--- src/rtl/fp_from_int.sv ---
// fp_from_int: converts a signed 32-bit integer into an IEEE-754 single-precision
// value. The magnitude is normalized one bit per cycle, then rounded to
// nearest-even in a single cycle. Zero takes a short path that never
// produces a negative zero.
module fp_from_int (
   input  logic        clk,
   input  logic        restart_n,
   input  logic        start,
   input  logic [31:0] N,
   output logic [31:0] result,
   output logic        done,
   output logic        busy
);

   typedef enum logic [1:0] {
      IDLE  = 2'd0,
      NORM  = 2'd1,
      ROUND = 2'd2,
      ZERO  = 2'd3
   } state_t;

   state_t      state_r;
   logic        sign_r;
   logic [31:0] mag_r;
   logic [7:0]  exp_r;
   logic [31:0] result_r;
   logic        done_r;
   logic        busy_r;

   logic [31:0] abs_s;
   logic [22:0] mant_s;
   logic        guard_s;
   logic        sticky_s;
   logic        round_up_s;
   logic [23:0] mant_sum_s;
   logic [22:0] mant_rnd_s;
   logic [7:0]  exp_rnd_s;

   // Magnitude of the operand; -2^31 wraps to 0x80000000, which is exactly |N|.
   always_comb begin
      abs_s = N;
      if (N[31]) begin
         abs_s = (~N) + 32'd1;
      end else begin
         abs_s = N;
      end
   end

   // Round-to-nearest-even on the normalized magnitude, including mantissa overflow.
   always_comb begin
      mant_s     = mag_r[30:8];
      guard_s    = mag_r[7];
      sticky_s   = |mag_r[6:0];
      round_up_s = guard_s & (sticky_s | mant_s[0]);
      mant_sum_s = {1'b0, mant_s} + {23'd0, round_up_s};
      mant_rnd_s = mant_sum_s[22:0];
      exp_rnd_s  = exp_r;
      if (mant_sum_s[23]) begin
         mant_rnd_s = 23'd0;
         exp_rnd_s  = exp_r + 8'd1;
      end else begin
         mant_rnd_s = mant_sum_s[22:0];
         exp_rnd_s  = exp_r;
      end
   end

   // Conversion FSM with registered result, done pulse and busy flag.
   always_ff @(posedge clk or negedge restart_n) begin
      if (!restart_n) begin
         state_r  <= IDLE;
         sign_r   <= 1'b0;
         mag_r    <= 32'd0;
         exp_r    <= 8'd0;
         result_r <= 32'd0;
         done_r   <= 1'b0;
         busy_r   <= 1'b0;
      end else begin
         case (state_r)
            IDLE: begin
               done_r <= 1'b0;
               if (start) begin
                  sign_r <= N[31];
                  mag_r  <= abs_s;
                  exp_r  <= 8'd158;
                  busy_r <= 1'b1;
                  if (N == 32'd0) begin
                     state_r <= ZERO;
                  end else begin
                     state_r <= NORM;
                  end
               end else begin
                  busy_r  <= 1'b0;
                  state_r <= IDLE;
               end
            end
            NORM: begin
               done_r <= 1'b0;
               busy_r <= 1'b1;
               if (mag_r[31]) begin
                  state_r <= ROUND;
               end else begin
                  mag_r <= {mag_r[30:0], 1'b0};
                  exp_r <= exp_r - 8'd1;
               end
            end
            ROUND: begin
               result_r <= {sign_r, exp_rnd_s, mant_rnd_s};
               done_r   <= 1'b1;
               busy_r   <= 1'b0;
               state_r  <= IDLE;
            end
            ZERO: begin
               result_r <= 32'd0;
               done_r   <= 1'b1;
               busy_r   <= 1'b0;
               state_r  <= IDLE;
            end
            default: begin
               done_r  <= 1'b0;
               busy_r  <= 1'b0;
               state_r <= IDLE;
            end
         endcase
      end
   end

   assign result = result_r;
   assign done   = done_r;
   assign busy   = busy_r;

endmodule

--- config.mk ---
export PLATFORM = ihp-sg13g2
export DESIGN_NAME = fp_from_int
export DESIGN_NICKNAME = d
export VERILOG_FILES = /design/src/rtl/fp_from_int.sv
export SDC_FILE = /design/constraint.sdc
export NUM_CORES = 1
export LEC_CHECK = 0
export BUFFER_PORTS_ARGS = -buffer_cell sg13g2_buf_2
export CAP_MARGIN = 20
export CORE_ASPECT_RATIO = 1.25
export CORE_MARGIN = 22
export CORE_UTILIZATION = 54
export CTS_CLUSTER_DIAMETER = 50
export DETAILED_ROUTE_END_ITERATION = 6
export PLACE_DENSITY = 0.8
export SETUP_SLACK_MARGIN = 0.2
export SLEW_MARGIN = 5
export SYNTH_ARGS = -nofsm -noshare
export SYNTH_HDL_FRONTEND = slang
export SYNTH_SLANG_ARGS = --single-unit
--- constraint.sdc ---
create_clock -name clk -period 3.1 [get_ports clk]
set_clock_uncertainty 0.15 [all_clocks]
set_input_delay 0.465 -clock clk [delete_from_list [all_inputs] [get_ports clk]]
set_output_delay 0.465 -clock clk [all_outputs]
set_load 0.01 [all_outputs]
## After elaboration in Yosys (flattened, before gate mapping)

Cells that the tools add are included.

| cells by class | value |
|---|---|
| add/subtract/negate cells | 4 |
| multipliers | 0 |
| div/mod/pow operators | 0 |
| magnitude comparators | 0 |
| eq/ne operators | 6 |
| shift operators | 0 |
| multiplexer cells | 17 |
| bitwise gates (word level) | 3 |
| reductions and logical operators | 10 |

Operator list:

| kind | count |
|---|---|
| $pmux 32 s2 | 2 |
| $mux 32 | 3 |
| $add 32x1->32 const B | 1 |
| $logic_not 32->1 | 1 |
| $not 32->32 | 1 |
| $add 23x1->24 | 1 |
| $mux 8 | 3 |
| $mux 23 | 1 |
| $pmux 8 s2 | 1 |
| $add 8x1->8 const B | 1 |
| $sub 8x1->8 const B | 1 |
| $reduce_or 7->1 | 1 |
| $mux 2 | 3 |
| $ne 2x2->1 const B | 3 |
| $pmux 2 s3 | 1 |
| $eq 2x2->1 const B | 2 |
| $reduce_and 2->1 | 2 |
| $reduce_bool 2->1 | 2 |
| $reduce_or 2->1 | 2 |
| $pmux 1 s3 | 1 |
| $reduce_and 3->1 | 1 |
| $eq 2x1->1 const B | 1 |
| $logic_not 2->1 | 1 |
| $pmux 1 s2 | 1 |
| other kinds (3) | 3 |

| storage, ports and cells | value |
|---|---|
| register bits after elaboration | 77 |
| bits in latches | 0 |
| bits in writable memories | 0 |
| bits in read-only memories | 0 |
| input bits | 35 |
| output and inout port bits | 34 |
| word-level logic and storage cells | 48 |
| memories | 0 |

## Logic depth before layout (Yosys ltp)

Gate-level depths: netlist (run 1).

| depth | value |
|---|---|
| depth after elaboration | 6 |
| mapped depth | 8 |
| mapped depth without buffers | 5 |

## Worst setup path after synthesis (run 1)

Ideal clock, no wire load.

| timing | value |
|---|---|
| kind | input -> register |
| start | input port N[0] |
| end | register mag_r[24] |
| library setup time | 0.121 ns |
| arrival | 1.493 ns |
| data required time | 2.829 ns |
| setup slack | 1.336 ns |
| stages | 6 |
| buffers on the path | 1 |
| cell sequence | nor4_2 -> nand4_1 -> buf_4 -> nor4_1 -> mux2_1 -> or3_1 |

| between the ends | value |
|---|---|
| word-level cells in the longest chain between the ends | 5 |

Ends and longest elaborated chain:

| what | line | source |
|---|---|---|
| from (decl) | 9 | `input logic [31:0] N,` |
| $not 32->32 | 43 | `abs_s = (~N) + 32'd1;` |
| $add 32x1->32 | 43 |  |
| $mux 32 | 42 | `if (N[31]) begin` |
| $mux 32 | 81 | `if (start) begin` |
| $pmux 32 s2 | 78 | `case (state_r)` |
| to (signal assigned) | 83 | `mag_r <= abs_s;` |
| to (signal assigned) | 102 | `mag_r <= {mag_r[30:0], 1'b0};` |
| to (decl) | 24 | `logic [31:0] mag_r;` |

No other way between the ends. The select of a mux whose other input is x is not followed.
A chain may end at the register's enable or synchronous reset.

## Final worst setup path (run 1)

| timing | value |
|---|---|
| start | register state_r[0] |
| end | register mag_r[1] |

| between the ends | value |
|---|---|
| word-level cells in the longest chain between the ends | 3 |
| elaborated cells on any way between the ends | 7 |
| those cells by class | eq/ne (3); mux (1); reduce/logical (3) |

Ends and longest elaborated chain:

| what | line | source |
|---|---|---|
| from (decl) | 22 | `state_t state_r;` |
| from (signal assigned) | 70 | `state_r <= IDLE;` |
| from (signal assigned) | 87 | `state_r <= ZERO;` |
| from (signal assigned) | 89 | `state_r <= NORM;` |
| $eq 2x1->1 or $logic_not 2->1 (tied branches) | 78 |  |
| $ne 2x2->1 (no line) or $reduce_bool 2->1 (tied branches) | n/a |  |
| $reduce_and 3->1 (no line) | n/a |  |

Several ways; a longest one is shown, not always the timed one.

==> results of run 1 <==
cells by family (layout without fill, tap and decap cells):
kind of cell | count (synthesis) | count (layout) | synth area share [%]
buffers and inverters | 76 | 162 | 6.372
muxes | 5 | 5 | 1.084
AOI/OAI and AO/OA | 118 | 118 | 14.15
xor gates and xnor gates | 49 | 49 | 8.497
DFF | 77 | 77 | 45.06
and+or+nand+nor | 222 | 222 | 24.84
worst max-delay path: stages (launching register included):
cell	delay, ns
dfrbpq_1	0.19
buf_1	0.18
nand2b_1	0.23
nor2_2	0.20
buf_1	0.21
buf_1	0.17
buf_1	0.19
a22oi_1	0.12
o21ai_1	0.05
cell type report:
cell class | count | area [um^2]
clock buffer | 17 | 391.9
clock inverter | 3 | 16.33
fill | 797 | 5734
inverter | 27 | 148.8
multi-input combinational | 394 | 4066
sequential | 77 | 3772
timing repair buffer | 115 | 959.8
worst max-delay path by stage:
stage                           end  slack, ns
after floorplan           mag_r[24]       1.34
after global placement    mag_r[30]       1.08
after detailed placement  mag_r[30]       1.00
after CTS                  mag_r[1]       1.30
after global routing       mag_r[1]       1.15
final                      mag_r[1]       1.28
sequential cells by signal (all words and copies together) (netlist names):
| name | flops |
|---|---|
| state_r | 2 |
| result | 32 |
| mag_r | 32 |
| done | 1 |
| sign_r | 1 |
| busy | 1 |
| exp_r | 8 |
layer usage:
metal / share of wire [%] / up-vias / global-route usage, %
Metal4: 5.0 / 2 / 0.3857
Metal3: 43 / 140 / 12.38
Metal5: 0.11 / - / 0
Metal2: 52 / 1982 / 21.71
Metal1: - / 2155 / -
Yosys cell counts:
master,count,area share [%]
inv_2,1,0.087
a21oi_1,11,1.2
a221oi_1,12,2.1
nand2_1,66,5.7
buf_2,8,0.87
xor2_1,17,2.9
inv_1,26,1.7
or2_1,9,0.98
nor3_1,22,2.4
mux2_1,5,1.1
nand3_1,19,2.1
nor4_2,4,1.0
buf_4,2,0.35
nand3b_1,5,0.76
dfrbpq_1,77,45
or4_1,7,1.2
and2_1,5,0.54
xnor2_1,32,5.5
nand4_1,20,2.6
nor4_1,17,2.2
o21ai_1,72,7.8
nor2b_1,5,0.54
nor2_2,1,0.13
and4_1,4,0.69
nand2b_1,4,0.43
a22oi_1,19,2.5
buf_1,39,3.4
or3_1,4,0.61
a21o_1,4,0.61
and3_1,5,0.76
nor2_1,25,2.2
where the power goes:
| part | total (mW) | internal, mW | switching, mW |
|---|---|---|---|
| Sequential | 2.12 | 1.90 | 0.225 |
| Combinational | 1.06 | 0.435 | 0.624 |
| Clock | 0.642 | 0.392 | 0.250 |
per-stage QoR:
stage / util [%] / std cells
after floorplan: - / 547
after global placement: 59.30 / 613
after detailed placement: 59.30 / 613
after CTS: 62.00 / 633
after global routing: 62.00 / 633
final: 62.00 / 633
layout by cell type, fill, tap and decap left out, types with 9 or more instances in the layout:
cell type / synthesis / final
buf_1: 39 / 46
nor3_1: 22 / 22
nor4_1: 17 / 17
o21ai_1: 72 / 72
nand4_1: 20 / 20
xnor2_1: 32 / 32
a221oi_1: 12 / 12
or2_1: 9 / 9
dfrbpq_1: 77 / 77
nand2_1: 66 / 66
nand3_1: 19 / 19
nor2_1: 25 / 25
buf_2: 8 / 69
buf_8: 0 / 16
inv_1: 26 / 29
a22oi_1: 19 / 19
a21oi_1: 11 / 11
xor2_1: 17 / 17
==> impl_metrics.env, run 1 <==
export IMPL_status="finished, violations left"
export IMPL_violations="fanout limit"
export IMPL_drc=0
export IMPL_final_hold_viol_count=0
export IMPL_root_buffer="buf_4"
export IMPL_dieHeight_um=183.2
export IMPL_cts_setup_buffers=0
export IMPL_drive_above_1_share_pct=14.53
export IMPL_period_needed_ns=1.818
export IMPL_syn_inst=547
export IMPL_tightest_slew_ns=0.3722
export IMPL_total_power_mw=3.821
export IMPL_dieArea_mm2=0.02846
export IMPL_cts_tree="done"
export IMPL_path_class="register to register"
export IMPL_stdcell_area_mm2=0.009355
export IMPL_power_density_mw_per_mm2=408.5
export IMPL_synth_nets=582
export IMPL_antenna_found_initial=0
export IMPL_grt_usage_pct=8.337
export IMPL_grt_max_degree=17
export IMPL_hold_depth=2
export IMPL_synth_seq_cells=77
export IMPL_core_mm2=0.01509
export IMPL_wl_um=16980
export IMPL_crit_arrival_ns=1.88
export IMPL_worstSkewPairLatency_ns=0.34
export IMPL_core_rowCount=36
export IMPL_hold_path_end="result[26]"
export IMPL_min_delay_start="result[26]"
export IMPL_rsz0062_at_grt="no"
export IMPL_max_cap_viol_count=0
export IMPL_r2r_start="state_r[0]"
export IMPL_place_gp_congestion=0.5470
export IMPL_peakVddDrop_v=0.006117
export IMPL_viasPerCell=6.760
export IMPL_syn_cell_area_mm2=0.008372
export IMPL_vias=4279
export IMPL_grt_pass1_wl_um=26810
export IMPL_place_ws_ns=1.003
export IMPL_synth_distinct_cells=31
export IMPL_cts_repair_resized=0
export IMPL_cts_sinks=77
export IMPL_r2r_cells=8
export IMPL_drt_iter0_markers=293
export IMPL_layout_setup_ws_ns=1.282
export IMPL_setup_viol=0
export IMPL_fmax_ghz=0.5500
export IMPL_tap_cell_count=0
export IMPL_relSlewSlack_pct=85.16
export IMPL_end_kind="register"
export IMPL_seq_area_frac_synth_pct=45.06
export IMPL_cp_required_ns=3.16
export IMPL_ys_warn_count=1
export IMPL_critPathLaunch="state_r[0]"
export IMPL_r2r_slack_ns=1.28
export IMPL_dpl_cell_area_mm2=0.008947
export IMPL_ios=69
export IMPL_slew_viol_final=0
export IMPL_dr_pass1_iters=4
export IMPL_grt_pass1_vias=4220
export IMPL_fin_hold_ws_ns=0.1360
export IMPL_clk_path_buf_depth=2
export IMPL_r2r_end="mag_r[1]"
export IMPL_hpwl_um=13640
export IMPL_wl_metal4_um=843
export IMPL_grt_overflow=0
export IMPL_cts_hold_buf=0
export IMPL_wl_metal3_um=7290
export IMPL_path_max_fanout=8
export IMPL_finalCritPeriodShare_pct=58.65
export IMPL_start_kind="register"
export IMPL_drv_fanout=1
export IMPL_wl_per_cell_um=26.82
export IMPL_numCtsBuffers=17
export IMPL_fin_setup_tns_ns=0
export IMPL_nets=667
export IMPL_avgSynthCellArea_um2=15.30
export IMPL_leakage_nw=406.7
export IMPL_cts_htree_levels=4
export IMPL_start_util_pct=55.48
export IMPL_fp_dieW_um=155.4
export IMPL_port_buffer_count=68
export IMPL_area_delta_synth_final_pct=11.75
export IMPL_antenna_left=0
export IMPL_hold_class="register to register"
export IMPL_clk_pin_slew_ns=0.03
export IMPL_diodes=0
export IMPL_wl_metal2_um=8829
No activity file was read; power rests on OpenSTA's default activity.
==> run 2, diff against run 1 <==
clock period = 1.9 ns   (was 3.1 ns; I/O delays follow)
==> run 2 against run 1 <==
  * The flow still finishes with violations (fanout limit)
  * Clock-buffer cell count did not move
  * Sequential power up 63%
  * Utilization up 1.7 points
  * Via count up 3.4%
  * Largest power group unchanged
  * Highest routed layer is now Metal4
==> impl_metrics.env, run 2 (synthesized netlist as in run 1, its figures left out) <==
export IMPL_tap_cell_count=0
export IMPL_drt_iter0_markers=296
export IMPL_grt_pass1_vias=4280
export IMPL_antenna_found_initial=0
export IMPL_crit_arrival_ns=1.64
export IMPL_dieHeight_um=183.2
export IMPL_r2r_end="result[30]"
export IMPL_grt_overflow=0
export IMPL_layout_common_cells="77 x dfrbpq_1, 75 x buf_2, 72 x o21ai_1, 66 x nand2_1, 61 x buf_1"
export IMPL_layout_commonest_cell="dfrbpq_1"
export IMPL_setup_viol=0
export IMPL_root_buffer="buf_4"
export IMPL_place_gp_congestion=0.5462
export IMPL_viasPerCell=6.715
export IMPL_wl_metal3_um=7602
export IMPL_wl_per_cell_um=27.05
export IMPL_grt_max_degree=17
export IMPL_rsz0062_at_grt="no"
export IMPL_dr_pass1_iters=5
export IMPL_cts_sinks=77
export IMPL_r2r_start="mag_r[11]"
export IMPL_wl_metal4_um=770
export IMPL_fin_setup_tns_ns=0
export IMPL_hold_depth=3
export IMPL_vias=4425
export IMPL_path_max_fanout=5
export IMPL_finalCritPeriodShare_pct=83.83
export IMPL_hold_path_end="mag_r[19]"
export IMPL_fp_dieW_um=155.4
export IMPL_cts_htree_levels=4
export IMPL_hpwl_um=14120
export IMPL_grt_pass1_wl_um=27810
export IMPL_r2r_cells=6
export IMPL_r2r_slack_ns=0.33
export IMPL_drc=0
export IMPL_max_cap_viol_count=0
export IMPL_leakage_nw=389.6
export IMPL_finalNonFillerCells=659
export IMPL_power_density_mw_per_mm2=659.2
export IMPL_clk_path_buf_depth=2
export IMPL_path_class="input port to register"
export IMPL_fmax_ghz=0.6279
export IMPL_cp_required_ns=1.95
export IMPL_numCtsBuffers=17
export IMPL_end_kind="register"
export IMPL_antenna_left=0
export IMPL_dieArea_mm2=0.02846
export IMPL_nets=693
export IMPL_relSlewSlack_pct=85.13
export IMPL_dp_cells=631
export IMPL_start_kind="input port"
export IMPL_wl_um=17830
export IMPL_core_mm2=0.01509
export IMPL_diodes=0
export IMPL_drv_fanout=1
export IMPL_worstSkewPairLatency_ns=0.34
export IMPL_tightest_slew_ns=0.3729
export IMPL_slew_viol_final=0
export IMPL_wl_metal2_um=9454
export IMPL_area_delta_synth_final_pct=14.78
export IMPL_period_needed_ns=1.593
export IMPL_status="finished, violations left"
export IMPL_final_hold_viol_count=0
export IMPL_grt_usage_pct=8.668
export IMPL_hold_class="input port to register"
export IMPL_peakVddDrop_v=0.007083
export IMPL_port_buffer_count=68
export IMPL_ios=69
export IMPL_clk_pin_slew_ns=0.03
export IMPL_core_rowCount=36
export IMPL_violations="fanout limit"
export IMPL_min_delay_start="N[19]"
export IMPL_start_util_pct=55.48
export IMPL_cts_tree="done"
export IMPL_drive_above_1_share_pct=15.17
[run 2: worst max path at each step]
stage,startpoint,endpoint
2_1_floorplan,N[0],mag_r[24]
3_3_place_gp,N[6],mag_r[24]
3_5_place_dp,N[6],mag_r[24]
4_1_cts,mag_r[8],result[25]
5_1_grt,mag_r[11],result[30]
6_report,N[25],mag_r[30]
[run 2: metrics by stage]
step | power (mW) | setup WS, ns | util [%] | hold WS, ns | cell area (um^2)
CTS | 6.356 | 0.2874 | 63.28 | 0.005293 | 9547
finish | 6.334 | 0.3073 | 63.68 | 0.03157 | 9609
global placement | 5.199 | 0.1790 | 60.25 | 0.1261 | 9090
floorplan | 4.559 | 0.3156 | - | 0.04963 | 8372
detailed placement | 5.280 | 0.1399 | 60.25 | 0.1328 | 9090
global route | 6.686 | 0.1964 | 63.68 | 0.006613 | 9609
[run 2: routing by layer]
metal   global-route usage, %  vias up  part of all wire (%)
Metal4                0.08036        0                   4.3
Metal2                  23.43     2073                    53
Metal3                  12.45      144                    43
Metal1                      -     2208                     -
Metal5                      0        -                     0
[run 2: timing repair]
action | 4_1_cts | 5_1_grt
resized for setup | 0 | 2
hold buffers | 3 | 1
endpoints found under the setup margin | 0 | 11
hold endpoints to repair | 5 | 1
setup buffers | 0 | 4
[run 2: power by group]
group	switching, mW	internal (mW)
Clock	0.417	0.639
Combinational	1.06	0.751
Sequential	0.371	3.09
[run 2: critical path: stages]
cell and delay (ns):
dlygate4sd3_1 0.36, buf_2 0.09, nor3_1 0.12, nand3_1 0.22
nor4_2 0.26, a221oi_1 0.15, a221oi_1 0.16
[run 2: layout make-up]
cell class                      instances  area (um^2)
Inverter                               27        148.8
Clock inverter                          3        16.33
Clock buffer                           17        391.9
Multi-Input combinational cell        394         4077
Sequential cell                        77         3772
Timing Repair Buffer                  141         1203
Fill cell                             810         5479
